[config.mk]
export PLATFORM = ihp-sg13g2
export DESIGN_NAME = imem_arbiter
export DESIGN_NICKNAME = d
export VERILOG_FILES = /design/src/rtl/imem_arbiter_pkg.sv /design/src/rtl/imem_burst_guard.sv /design/src/rtl/imem_arbiter.sv
export SDC_FILE = /design/constraint.sdc
export NUM_CORES = 1
export LEC_CHECK = 0
export ABC_AREA = 1
export BUFFER_PORTS_ARGS = -buffer_cell sg13g2_buf_4
export CAP_MARGIN = 20
export CORE_MARGIN = 20
export CORE_UTILIZATION = 31
export CTS_CLUSTER_SIZE = 6
export DETAILED_ROUTE_END_ITERATION = 10
export PLACE_DENSITY = 0.8
export SLEW_MARGIN = 0
export SYNTH_ARGS = -nofsm -noshare
export SYNTH_HDL_FRONTEND = slang
export SYNTH_HIERARCHICAL = 1
export SYNTH_SLANG_ARGS = --single-unit
[constraint.sdc]
create_clock -name CLK -period 1.2 [get_ports CLK]
set_input_delay 0.36 -clock CLK [delete_from_list [all_inputs] [get_ports CLK]]
set_output_delay 0.36 -clock CLK [all_outputs]
set_load 0.005 [all_outputs]
[src/rtl/imem_arbiter_pkg.sv]
// imem_arbiter_pkg: shared widths and owner-state encodings for the program
// memory arbiter, PC and IR blocks.
`default_nettype none

package imem_arbiter_pkg;

    localparam int C_AW = 8;
    localparam int C_DW = 12;

    typedef enum logic [1:0] {
        ST_IDLE  = 2'd0,
        ST_FETCH = 2'd1,
        ST_HOST  = 2'd2
    } owner_e;

endpackage

`default_nettype wire

[src/rtl/imem_burst_guard.sv]
// imem_burst_guard: counts consecutive host grants while a fetch waits and
// forces a fetch grant once MAX_HOST_BURST is reached.
`default_nettype none

module imem_burst_guard #(
    parameter int MAX_HOST_BURST = 4
) (
    input  logic clk,
    input  logic rst_n,
    input  logic i_fetch_req,
    input  logic i_fetch_gnt,
    input  logic i_host_gnt,
    output logic o_force_fetch
);

    localparam logic [3:0] C_MAX = 4'(MAX_HOST_BURST);

    logic [3:0] r_bcnt;
    logic [3:0] w_bcnt_next;

    always_comb begin
        w_bcnt_next = r_bcnt;
        if (!i_fetch_req || i_fetch_gnt) begin
            w_bcnt_next = 4'd0;
        end else if (i_host_gnt && (r_bcnt != C_MAX)) begin
            w_bcnt_next = r_bcnt + 4'd1;
        end
    end

    always_ff @(posedge clk or negedge rst_n) begin
        if (!rst_n) begin
            r_bcnt <= 4'd0;
        end else begin
            r_bcnt <= w_bcnt_next;
        end
    end

    assign o_force_fetch = i_fetch_req && (r_bcnt == C_MAX);

endmodule

`default_nettype wire

[src/rtl/imem_arbiter.sv]
// imem_arbiter: shares the single-port program RAM between instruction fetch
// and a host loader port; host has priority, bounded by the burst guard.
`default_nettype none

module imem_arbiter
    import imem_arbiter_pkg::*;
#(
    parameter int AW             = C_AW,
    parameter int DW             = C_DW,
    parameter int MAX_HOST_BURST = 4
) (
    input  logic          CLK,
    input  logic          CLB,
    input  logic          fetch_req,
    input  logic [AW-1:0] fetch_addr,
    output logic          fetch_gnt,
    output logic          fetch_rvalid,
    output logic [DW-1:0] fetch_rdata,
    input  logic          host_req,
    input  logic          host_we,
    input  logic [AW-1:0] host_addr,
    input  logic [DW-1:0] host_wdata,
    output logic          host_gnt,
    output logic          host_rvalid,
    output logic [DW-1:0] host_rdata,
    output logic          mem_en,
    output logic          mem_we,
    output logic [AW-1:0] mem_addr,
    output logic [DW-1:0] mem_wdata,
    input  logic [DW-1:0] mem_rdata,
    output logic          core_stall
);

    owner_e r_state;
    owner_e w_state_next;
    logic   w_force_fetch;
    logic   w_host_gnt;
    logic   w_fetch_gnt;

    imem_burst_guard #(
        .MAX_HOST_BURST (MAX_HOST_BURST)
    ) u_burst_guard (
        .clk           (CLK),
        .rst_n         (CLB),
        .i_fetch_req   (fetch_req),
        .i_fetch_gnt   (w_fetch_gnt),
        .i_host_gnt    (w_host_gnt),
        .o_force_fetch (w_force_fetch)
    );

    // Grants are masked while CLB is low so every output reads 0 in reset.
    assign w_host_gnt  = CLB && host_req && !w_force_fetch;
    assign w_fetch_gnt = CLB && fetch_req && !w_host_gnt;

    assign host_gnt   = w_host_gnt;
    assign fetch_gnt  = w_fetch_gnt;
    assign core_stall = CLB && fetch_req && !w_fetch_gnt;

    always_comb begin
        mem_en    = 1'b0;
        mem_we    = 1'b0;
        mem_addr  = '0;
        mem_wdata = '0;
        if (w_host_gnt) begin
            mem_en    = 1'b1;
            mem_we    = host_we;
            mem_addr  = host_addr;
            mem_wdata = host_wdata;
        end else if (w_fetch_gnt) begin
            mem_en   = 1'b1;
            mem_addr = fetch_addr;
        end
    end

    always_comb begin
        w_state_next = ST_IDLE;
        if (w_fetch_gnt) begin
            w_state_next = ST_FETCH;
        end else if (w_host_gnt && !host_we) begin
            w_state_next = ST_HOST;
        end
    end

    always_ff @(posedge CLK or negedge CLB) begin
        if (!CLB) begin
            r_state <= ST_IDLE;
        end else begin
            r_state <= w_state_next;
        end
    end

    assign fetch_rvalid = (r_state == ST_FETCH);
    assign host_rvalid  = (r_state == ST_HOST);
    assign fetch_rdata  = fetch_rvalid ? mem_rdata : '0;
    assign host_rdata   = host_rvalid  ? mem_rdata : '0;

endmodule

`default_nettype wire

Yosys cells after proc, flatten, opt, wreduce, memory -nomap -nowiden --
Index checks and enable logic that the tools add are counted. Widths: inputs -> output; s select.
Storage, ports and cells: memory bits (writable) 0, bits in registers 6, memories 0, ROM bits 0, input bits 45, latch bits 0
Cells by class: bitwise logic cells 0, $mul 0, divide/modulo/power cells 0, shifts and indexed selects 0, mux-type cells 12, reduce and logical (&&, ||, !) cells 15, $lt $le $gt $ge 0, eq/ne operators 4, $add $sub $neg 1
Operator list (count):
- $mux 12 | 3
- $mux 8 | 2
- $logic_and 1x1->1 | 8
- $mux 4 | 2
- $logic_not 1->1 | 5
- $add 4x1->4 const B | 1
- $eq 4x3->1 const B | 1
- $mux 2 | 2
- $ne 4x3->1 const B | 1
- $mux 1 | 3
- $eq 2x1->1 const B | 1
- $eq 2x2->1 const B | 1
- $reduce_bool 2->1 | 1
- $logic_or 1x1->1 | 1

Longest topological paths before layout --
Gate-level depths: netlist (run 1).
depth after elaboration 8, mapped depth 12

Hierarchy --
The synthesis (run 1) kept the hierarchy.
Modules (own cells, without submodules):
- imem_arbiter | seq. area each 98.0 sq um, area each 820.1 sq um, instances 1, cells each 94
- imem_burst_guard | seq. area each 196.0 sq um, area each 379.2 sq um, instances 1, cells each 24

Worst setup path before layout (run 1) --
No wires, ideal clock.
path kind register to output, start register u_burst_guard.r_bcnt[2], end output port mem_addr[3], setup slack 0.011 ns, arrival time 0.829 ns, required time 0.840 ns, cell stages (with the launch flop) 10, buffers on the path 2, path through dfrbpq_1 -> inv_1 -> nor4_1 -> and2_1 -> inv_1 -> nand3_1 -> buf_4 -> buf_8 -> nand3_1 -> nand2_1
On the way: cells in the longest elaborated chain, start to end 8
RTL lines:
- start, declared | line imem_burst_guard.sv:18 | logic [3:0] r_bcnt;
- start signal, assigned | line imem_burst_guard.sv:34 | r_bcnt <= w_bcnt_next;
- $eq 4x3->1 * | line imem_burst_guard.sv:38 | assign o_force_fetch = i_fetch_req && (r_bcnt == C_MAX);
- $logic_and 1x1->1 * | line imem_burst_guard.sv:38
- named net w_force_fetch | line imem_arbiter.sv:36 | logic w_force_fetch;
- $logic_not 1->1 * | line imem_arbiter.sv:52 | assign w_host_gnt = CLB && host_req && !w_force_fetch;
- $logic_and 1x1->1 * | line imem_arbiter.sv:52
- $logic_not 1->1 | line imem_arbiter.sv:53 | assign w_fetch_gnt = CLB && fetch_req && !w_host_gnt;
- $logic_and 1x1->1 | line imem_arbiter.sv:53
- $mux 8 | line imem_arbiter.sv:69 | end else if (w_fetch_gnt) begin
- $mux 8 * | line imem_arbiter.sv:64 | if (w_host_gnt) begin
- end, declared | line imem_arbiter.sv:28 | output logic [AW-1:0] mem_addr,
Mark *: on every way through the listed nets, which the timed path passes. The rest lies on a longest branch.

Final worst setup path (run 1) --
start register u_burst_guard.r_bcnt[1], end output port mem_addr[7]
Same word-level chain as after synthesis.

==> impl_results.md, run 1 <==
* Outcome: finished, violations left
* Failing checks: setup timing
* Detailed Route WL at 6390 µm
* Max FO, Critical Path at 5
* Synth cell types at 17
* Horiz. Die Dim at 102 µm
* Crit-path cells: nor4_2, and2_1, inv_2, nand3_1, buf_2, inv_4, buf_8, nand2_2, nand2_2, buf_4
* Largest cells by area after synthesis: dfrbpq_1, nor2_1, nand2_1, nor2b_1, inv_1
* Internal at 0.000527 W
* Routed vias at 1175
* Crit-path leading delay family: simple AND/OR/NAND/NOR gates
* Antenna cell count at 0
* Area fraction of the dominant cell type after synthesis at 24.5%
* Input/output buffers at 95
* Worst hold path class: input pin to flop
* DP Area at 0.00272 mm²
* Clk slew on worst S/H paths at 0.04 ns
* Post-synth top cells: nor2_1, nand2_1, inv_1, nor2b_1, nand3_1
* Well Taps at 0
* Cell area after layout at 0.00308 mm²
* Clk pwr share at 13.5%
* Post-DR wirelength/cell at 26.2 µm
* Slew margin rel. at 93.3%
* Worst setup SP type: flop
* I/O Pins at 96
* Worst slew pin tran at 0.167 ns
* Arr. time, crit path at 1.11 ns
* Post-Syn Nets at 163
* Core area at 0.00351 mm²
* Cell mode on critical path: nand2_2
* Worst VDD drop at 2.90 mV
* CTS max path bufs at 2
* Gr usage total at 7.92%
* Vias in the first global route at 1157
* Switching share of power at 22.9%
* Switching power of the nets at 0.000157 W
* Non-Filler Instances at 244
* Num CTS Buffers at 3
* Nets@finish at 291
* Seq cells post-synth at 6
* Power per Cell Area at 222 mW/mm²
* Critical-path top delay cell: dfrbpq_1
* Max-cap viol count at 0
* Util after Layout at 87.8%
* Req. time, crit path at 0.84 ns
* RSZ-0062 raised after global routing: yes
* Starting Density at 34.2%
* Die area at 0.0104 mm²
* Worst skew pair latency at 0.14 ns
* Sequential-to-total area share from yosys stat at 24.5%
* Share of post-route cells with drive strength above 1 at 66.4%
* Fin crit period at 1.47 ns
* Post-DP HPWL at 5050 µm
* CP endpoint kind: output pin
* Die height at 102 µm
* Ys flop type: dfrbpq_1
* Sink Count at 6
* Area Overhead vs Synth at 157%
* CTS tree: done
* DRT iter0 DRCs at 83
* DP Worst Slack at -0.191 ns
* Mapped Area at 0.00120 mm²
* Pin count of the biggest net entering global routing at 9
* Setup CP Type: flop to output pin
* Metal3 Wirelength at 3200 µm
* Clock Skew at 0.000610 ns
* Cell accounting for the most synthesized area: dfrbpq_1
* Syn Inst Count at 118
* Max-fanout violation count at 0
* Post-synthesis average cell area at 10.2 µm²
* Placed insts at 232
* Slew Limit Fails at 0
* Power share of the sequential group at 40.8%
* Most numerous cell in the Yosys netlist: nor2_1
* Initial antenna violation count at 0
* Detailed Routing Iterations Pass 1 at 4
* Ys Warns at 4
* Post-route ant nets at 0
* Row cnt at 15
* Routed vias/inst at 4.82
* First-pass GRT wire length at 8700 µm
* Fmax at 681 MHz
* GP Congestion at 0.656
* Setup TNS at -5.51 ns
* GRT Residual Overflow at 0
* Gate power share at 45.8%
* Final setup violation count at 29
* CP peak stage delay at 0.19 ns
* Metal4 WL at 96 µm
* Final worst path period share at 122%
* Htree depth at 1
* DRT Metal2 WL at 3090 µm
* CTS Root Cell: buf_2
* PnR worst setup slack at -0.269 ns
* Critical path buffers and inverters at 5
* # DRC at 0
* Total leakage power at 71.9 nW
* Final Hold Viols at 0
==> metal layers <==
| metal | up-vias | track usage [%] | share of wire, % |
|---|---|---|---|
| Metal1 | 606 | - | - |
| Metal2 | 545 | 18.4 | 48 |
| Metal3 | 24 | 13.8 | 50 |
| Metal4 | 0 | 0 | 1.5 |
| Metal5 | - | 0 | 0 |
==> area by class of cell <==
type                       instances  area (µm²)
multi-input combinational         86         862
timing repair buffer             128        1770
clock buffer                       3        27.2
sequential                         6         296
inverter                          21         127
fill                             117         430
==> repair_timing <==
| action | 4_1_cts | 5_1_grt |
|---|---|---|
| pin swaps | 3 | 6 |
| setup buffers | 5 | 5 |
| endpoints found under the setup margin | 37 | 47 |
| gates resized for setup | 37 | 23 |
| hold buffers | 0 | 0 |
==> placed cells by master (no fill, tap or decap), drive strengths merged <==
master,n
nor3,1
dfrbpq,6
nor4,1
nand3,10
a21oi,2
nand2,25
nand2b,1
nor2,28
nor2b,17
and2,1
buf,131
inv,21
==> power by group through the flow <==
| stage | Combinational [W] | Sequential, W | Clock, W |
|---|---|---|---|
| after floorplan | 0.0000722 | 0.000282 | 0 |
| after global placement | 0.000254 | 0.000281 | 0 |
| after detailed placement | 0.000259 | 0.000281 | 0 |
| after CTS | 0.000281 | 0.000279 | 0.0000948 |
| after global routing | 0.000332 | 0.000279 | 0.000104 |
| final | 0.000313 | 0.000279 | 0.0000921 |
==> cell families after synthesis <==
| logic type | share of synthesized area [%] |
|---|---|
| simple gates | 57.6 |
| buf+inv | 16.3 |
| flops | 24.5 |
| compound gates | 1.51 |
==> metrics by stage <==
step	hold WS, ns	power (W)
2_1_floorplan	0.275	0.000354
3_3_place_gp	0.341	0.000535
3_5_place_dp	0.356	0.000540
4_1_cts	0.343	0.000654
5_1_grt	0.342	0.000715
6_report	0.350	0.000684
==> sequential cells by signal, summed over array words and instances, names as in the netlist <==
signal and cells:
u_burst_guard/r_bcnt 4, r_state 2
==> worst paths after layout <==
path                                                startpoint                             endpoint  slack (ns)  depth (start not counted)
min in group asynchronous                                  CLB                 r_state[0]$_DFF_PN0_        0.50                          2
setup reg to reg           u_burst_guard/r_bcnt[2]$_DFFE_PN0P_  u_burst_guard/r_bcnt[3]$_DFFE_PN0P_       -0.07                         14
hold / removal                                         host_we                 r_state[1]$_DFF_PN0_        0.35                          2
setup / recovery           u_burst_guard/r_bcnt[1]$_DFFE_PN0P_                          mem_addr[7]       -0.27                         10
hold reg to reg            u_burst_guard/r_bcnt[1]$_DFFE_PN0P_  u_burst_guard/r_bcnt[1]$_DFFE_PN0P_        0.40                          3
max in group asynchronous                                  CLB  u_burst_guard/r_bcnt[1]$_DFFE_PN0P_        0.63                          2
Note: power is estimated with default switching activity, not from simulation.
==> run 2, diff against run 1 <==
- SETUP_SLACK_MARGIN: not set -> 0.02
==> run 2 against run 1 <==
Against the previous run: the flow still finishes with violations (setup timing); core utilization down 0.57 points; sequential share of layout area up 0.12 points; final area down 0.65%; non-clock buffer count up 4; global-route usage down 0.25 points; clock-buffer cell count unchanged; hold slack better by 0.015 ns; routed wire length down 1.2%; critical path depth down 1; sequential power about the same; final cell count up 1.6%; largest cell class unchanged; largest power group unchanged; highest routed layer is now Metal5.
==> impl_results.md, run 2 (synthesis results as in run 1) <==
* Initial antenna violation count at 0
* GRT Residual Overflow at 0
* DRT iter0 DRCs at 32
* Clock Skew at 0.00415 ns
* I/O Pins at 96
* Cts hold-fix bufs at 0
* Input/output buffers at 95
* Failing checks: setup timing
* GP Congestion at 0.645
* Area of the multi-input gates at 797 µm²
* Starting Density at 34.2%
* Post-DP HPWL at 5130 µm
* Well Taps at 0
* Clk pwr share at 13.3%
* Total leakage power at 69.6 nW
* Slew margin rel. at 92.9%
* Register Area at 298 µm²
* Worst skew pair latency at 0.14 ns
* Slew Limit Fails at 0
* Switching share of power at 22.2%
* Switching power of the nets at 0.000150 W
* Die area at 0.0104 mm²
* Biggest regs: u_burst_guard/r_bcnt (4), r_state (2)
* Internal at 0.000526 W
* Max reg flops at 4
* Pin count of the biggest net entering global routing at 9
* Final setup violation count at 29
* Post-route ant nets at 0
* CP peak stage delay at 0.19 ns
* Fillers at 124
* Fin crit period at 1.54 ns
* Worst hold path class: input pin to flop
* Final worst path period share at 128%
* Total power at 0.000675 W
* Max-cap viol count at 0
* DP Worst Slack at -0.202 ns
* Nets@finish at 295
* PnR worst setup slack at -0.340 ns
* Row cnt at 15
* Placed insts at 227
* Non-Filler Instances at 248
* Horiz. Die Dim at 102 µm
* Commonest non-fill, non-tap cells in the layout: buf_4, nor2_1, buf_1, inv_1, nand2_2
* Worst setup SP type: flop
* Routed vias/inst at 4.60
* CP endpoint kind: output pin
* Die height at 102 µm
* Max FO, Critical Path at 4
* CTS tree: done
* Crit-path cells: nor4_2, and2_1, inv_2, nand3_1, buf_4, buf_1, nand3_1, nand2_1, buf_4
* Power share of the sequential group at 41.4%
* Post-DR wirelength/cell at 25.4 µm
* Detailed Route WL at 6310 µm
* Worst slew pin tran at 0.179 ns
* CTS max path bufs at 2
* Gr usage total at 7.67%
* Outcome: finished, violations left
* # DRC at 0
* First-pass GRT wire length at 8660 µm
* Sink Count at 6
* Power per Cell Area at 221 mW/mm²
* WHS at 0.365 ns
* Fmax at 649 MHz
* Routed vias at 1140
* Gate power share at 45.3%
* Num CTS Buffers at 3
* Most common cell after layout, fill and taps aside: buf_4
* Req. time, crit path at 0.84 ns
* Vias in the first global route at 1188
* Arr. time, crit path at 1.18 ns
* CTS Root Cell: buf_2
* Most flop-heavy register: u_burst_guard/r_bcnt
* Max-fanout violation count at 0
* Final Hold Viols at 0
* RSZ-0062 raised after global routing: yes
* Cell area after layout at 0.00306 mm²
* Worst VDD drop at 3.97 mV
* Share of post-route cells with drive strength above 1 at 60.1%
* Detailed Routing Iterations Pass 1 at 4
* Area Overhead vs Synth at 155%
* Setup CP Type: flop to output pin
* Antenna cell count at 0
* Critical-path top delay cell: dfrbpq_2
* Htree depth at 1
* DP Area at 0.00270 mm²
* Core area at 0.00351 mm²
* Clk slew on worst S/H paths at 0.04 ns
[run 2: changes by cell type in the layout (fill, tap and decap cells not counted), sizes merged]
cell / change
buf: +4
[run 2: path summary, 6_finish.rpt]
path,start,to,slack (ns),cells past startpoint
min reg2reg,u_burst_guard/r_bcnt[2]$_DFFE_PN0P_,u_burst_guard/r_bcnt[2]$_DFFE_PN0P_,0.37,3
max in group asynchronous,CLB,r_state[1]$_DFF_PN0_,0.57,2
max reg2reg,u_burst_guard/r_bcnt[0]$_DFFE_PN0P_,u_burst_guard/r_bcnt[1]$_DFFE_PN0P_,-0.14,14
min,host_we,r_state[1]$_DFF_PN0_,0.36,2
min in group asynchronous,CLB,u_burst_guard/r_bcnt[0]$_DFFE_PN0P_,0.61,2
max,u_burst_guard/r_bcnt[0]$_DFFE_PN0P_,mem_addr[6],-0.34,9
[run 2: timing repair]
| action | 4_1_cts | 5_1_grt |
|---|---|---|
| gates cloned | 0 | 0 |
| resized for setup | 16 | 27 |
| setup endpoints to repair | 43 | 42 |
| setup buffers | 12 | 6 |
| pin swaps | 2 | 1 |
[run 2: worst max-delay path: cells and delay by family, from the launching register on]
family,cells,cell delay (ns)
buf+inv,4,0.33
flops,1,0.19
simple gates,5,0.51
[run 2: through the flow]
| step | TNS [ns] | utilization (%) |
|---|---|---|
| 6_report | -7.17 | 87.2 |
| 4_1_cts | -6.57 | 82.4 |
| 3_5_place_dp | -4.66 | 77.0 |
| 3_3_place_gp | -3.69 | 77.0 |
| 2_1_floorplan | 0 | - |
| 5_1_grt | -9.44 | 87.2 |
[run 2: layout make-up]
| cell class | instances | area share [%] |
|---|---|---|
| Inverter | 21 | 4.15 |
| Sequential cell | 6 | 9.72 |
| Multi-Input combinational cell | 86 | 26.0 |
| Timing Repair Buffer | 132 | 59.2 |
| Clock buffer | 3 | 0.889 |
[run 2: power groups by stage]
stage	registers (W)	clock network (W)	logic (W)
detailed placement	0.000281	0	0.000259
floorplan	0.000282	0	0.0000722
CTS	0.000278	0.0000922	0.000279
finish	0.000279	0.0000897	0.000306
global route	0.000279	0.0000995	0.000325
global placement	0.000281	0	0.000252
[run 2: metal layers]
layer | vias to the layer above | wire length, µm | track usage (%)
Metal1 | 614 | - | -
Metal2 | 505 | 2930 | 16.8
Metal3 | 17 | 3340 | 14.1
Metal4 | 4 | 37 | 0
Metal5 | - | 2 | 0
==> run 3, diff against run 2 <==
- CORE_UTILIZATION: 31 -> 32
- SYNTH_HIERARCHICAL: 1 -> not set
==> run 3 against run 2 <==
Against the previous run: via count rose by 5.1%; final area rose by 1.4%; routed wire length grew 1.9%; the flow still finishes with violations (setup timing); fmax rose by 15%; clock-buffer cell count unchanged; critical path depth shrank 2; first-iteration DRC count is 3.1% higher; hold slack lost 0.014 ns.
==> impl_results.md, run 3 <==
* Register Area at 299 µm²
* Syn Inst Count at 128
* Arr. time, crit path at 0.98 ns
* First-pass GRT wire length at 8950 µm
* Req. time, crit path at 0.84 ns
* Pin count of the biggest net entering global routing at 9
* Failing checks: setup timing
* Post-DR wirelength/cell at 25.0 µm
* Final setup violation count at 23
* Power per Cell Area at 217 mW/mm²
* Max FO, Critical Path at 5
* Routed vias/inst at 4.66
* # DRC at 0
* Slew margin rel. at 92.7%
* Worst VDD drop at 4.94 mV
* Htree depth at 1
* PnR worst setup slack at -0.140 ns
* GP Congestion at 0.610
* Area Overhead vs Synth at 145%
* Starting Density at 35.7%
* Well Taps at 0
* Cell area after layout at 0.00310 mm²
* Fillers at 128
* Final worst path period share at 112%
* Biggest regs: u_burst_guard.r_bcnt (4), r_state (2)
* Area of the multi-input gates at 827 µm²
* Max-cap viol count at 0
* Post-synthesis average cell area at 9.88 µm²
* Total leakage power at 67.8 nW
* Cell accounting for the most synthesized area: dfrbpq_1
* Fin crit period at 1.34 ns
* Clock Skew at 0.00358 ns
* Final Hold Viols at 0
* Num CTS Buffers at 3
* Vias in the first global route at 1217
* Row cnt at 15
* Routed vias at 1198
* Worst slew pin tran at 0.182 ns
* Mapped Area at 0.00126 mm²
* DP Area at 0.00277 mm²
* Input/output buffers at 95
* Non-Filler Instances at 257
* Total power at 0.000673 W
* Placed insts at 239
* Seq cells post-synth at 6
* CTS max path bufs at 2
* Slew Limit Fails at 0
* Max reg flops at 4
* Die area at 0.0106 mm²
* Detailed Route WL at 6430 µm
* Share of post-route cells with drive strength above 1 at 53.7%
* DRT Metal2 WL at 3280 µm
* R2R cell count at 12
* Ys flop type: dfrbpq_1
* Fmax at 746 MHz
* I/O Pins at 96
* DRT iter0 DRCs at 33
* CP endpoint kind: output pin
* Post-Syn Nets at 173
* GRT Residual Overflow at 0
* Gr usage total at 7.99%
* Nets@finish at 304
* Largest cells by area after synthesis: dfrbpq_1, nor2_1, nand3_1, nand2_1, inv_1
* CTS tree: done
* Cts hold-fix bufs at 0
* Antenna cell count at 0
* Die height at 103 µm
* Post-route ant nets at 0
* Area fraction of the dominant cell type after synthesis at 23.2%
* Setup CP Type: flop to output pin
* Post-DP HPWL at 5320 µm
* Max-fanout violation count at 0
* RSZ-0062 raised after global routing: yes
* Horiz. Die Dim at 103 µm
* Core area at 0.00354 mm²
* Initial antenna violation count at 0
* Detailed Routing Iterations Pass 1 at 4
* CTS Root Cell: buf_2
* Clk slew on worst S/H paths at 0.04 ns
* Most numerous cell in the Yosys netlist: nor2_1
* Metal4 WL at 109 µm
* Hold path depth at 2
* Worst hold path class: flop to flop
* Most flop-heavy register: u_burst_guard.r_bcnt
* Synth cell types at 15
* Most common cell after layout, fill and taps aside: buf_4
* Worst setup SP type: flop
* Max Used Layer: Metal4
* Sequential-to-total area share from yosys stat at 23.2%
* Outcome: finished, violations left
* Ys Warns at 1
* Worst skew pair latency at 0.15 ns
* Post-synth top cells: nor2_1, nand2_1, inv_1, nand3_1, nor2b_1
* Sink Count at 6
* Metal3 Wirelength at 3040 µm
* Commonest non-fill, non-tap cells in the layout: buf_4, buf_1, nor2_1, nand2_1, inv_1
[run 3: worst paths after layout]
check                                                    start                                  end  slack [ns]
max                        u_burst_guard.r_bcnt[0]$_DFFE_PN0P_                          mem_addr[0]       -0.14
min                        u_burst_guard.r_bcnt[0]$_DFFE_PN0P_  u_burst_guard.r_bcnt[0]$_DFFE_PN0P_        0.35
max reg2reg                u_burst_guard.r_bcnt[0]$_DFFE_PN0P_  u_burst_guard.r_bcnt[1]$_DFFE_PN0P_        0.05
min reg2reg                u_burst_guard.r_bcnt[0]$_DFFE_PN0P_  u_burst_guard.r_bcnt[0]$_DFFE_PN0P_        0.35
max in group asynchronous                                  CLB                 r_state[0]$_DFF_PN0_        0.60
min in group asynchronous                                  CLB  u_burst_guard.r_bcnt[2]$_DFFE_PN0P_        0.58
[run 3: cells by family (layout without fill, tap and decap cells)]
kind of cell	count (synthesis)	after routing	synth area share, %
AOI/OAI and AO/OA	1	1	0.717
and+or+nand+nor	93	93	60.7
buffers and inverters	28	157	15.4
DFF	6	6	23.2
[run 3: area by class of cell]
class                           instances  share of cell area [%]
Multi-Input combinational cell         94                    26.7
Inverter                               24                    4.91
Sequential cell                         6                    9.64
Clock buffer                            3                   0.877
Timing Repair Buffer                  130                    57.9
[run 3: worst max-delay path, cell delays in order, from the launching register on]
cell,delay (ns)
dfrbpq_2,0.20
nor2_2,0.10
nand2_1,0.10
nand2_2,0.07
buf_4,0.11
nand3_1,0.09
nand2_1,0.07
buf_4,0.10
[run 3: timing repair]
action / 4_1_cts / 5_1_grt
gates resized for setup: 9 / 28
setup endpoints to repair: 32 / 40
setup buffers: 10 / 7
pin swaps: 10 / 9
[run 3: power breakdown]
group	switching, W	internal (W)
clock	0.0000461	0.0000491
sequential	0.00000173	0.000276
combinational	0.000103	0.000197
total	0.000151	0.000522
[run 3: routing by layer]
layer | up-vias | global-route usage, %
Metal5 | - | 0
Metal4 | 0 | 0.273
Metal3 | 19 | 13.2
Metal2 | 538 | 19.3
Metal1 | 641 | -
[run 3: per-stage QoR]
stage	TNS (ns)	worst slack, ns	hold WS, ns	utilization [%]
after detailed placement	-1.11	-0.0764	0.325	78.2
after CTS	-1.45	-0.0852	0.324	81.8
after global routing	-4.44	-0.218	0.347	87.7
after floorplan	0	0.0916	0.290	-
final	-2.64	-0.140	0.351	87.7
after global placement	-0.724	-0.0450	0.304	78.2
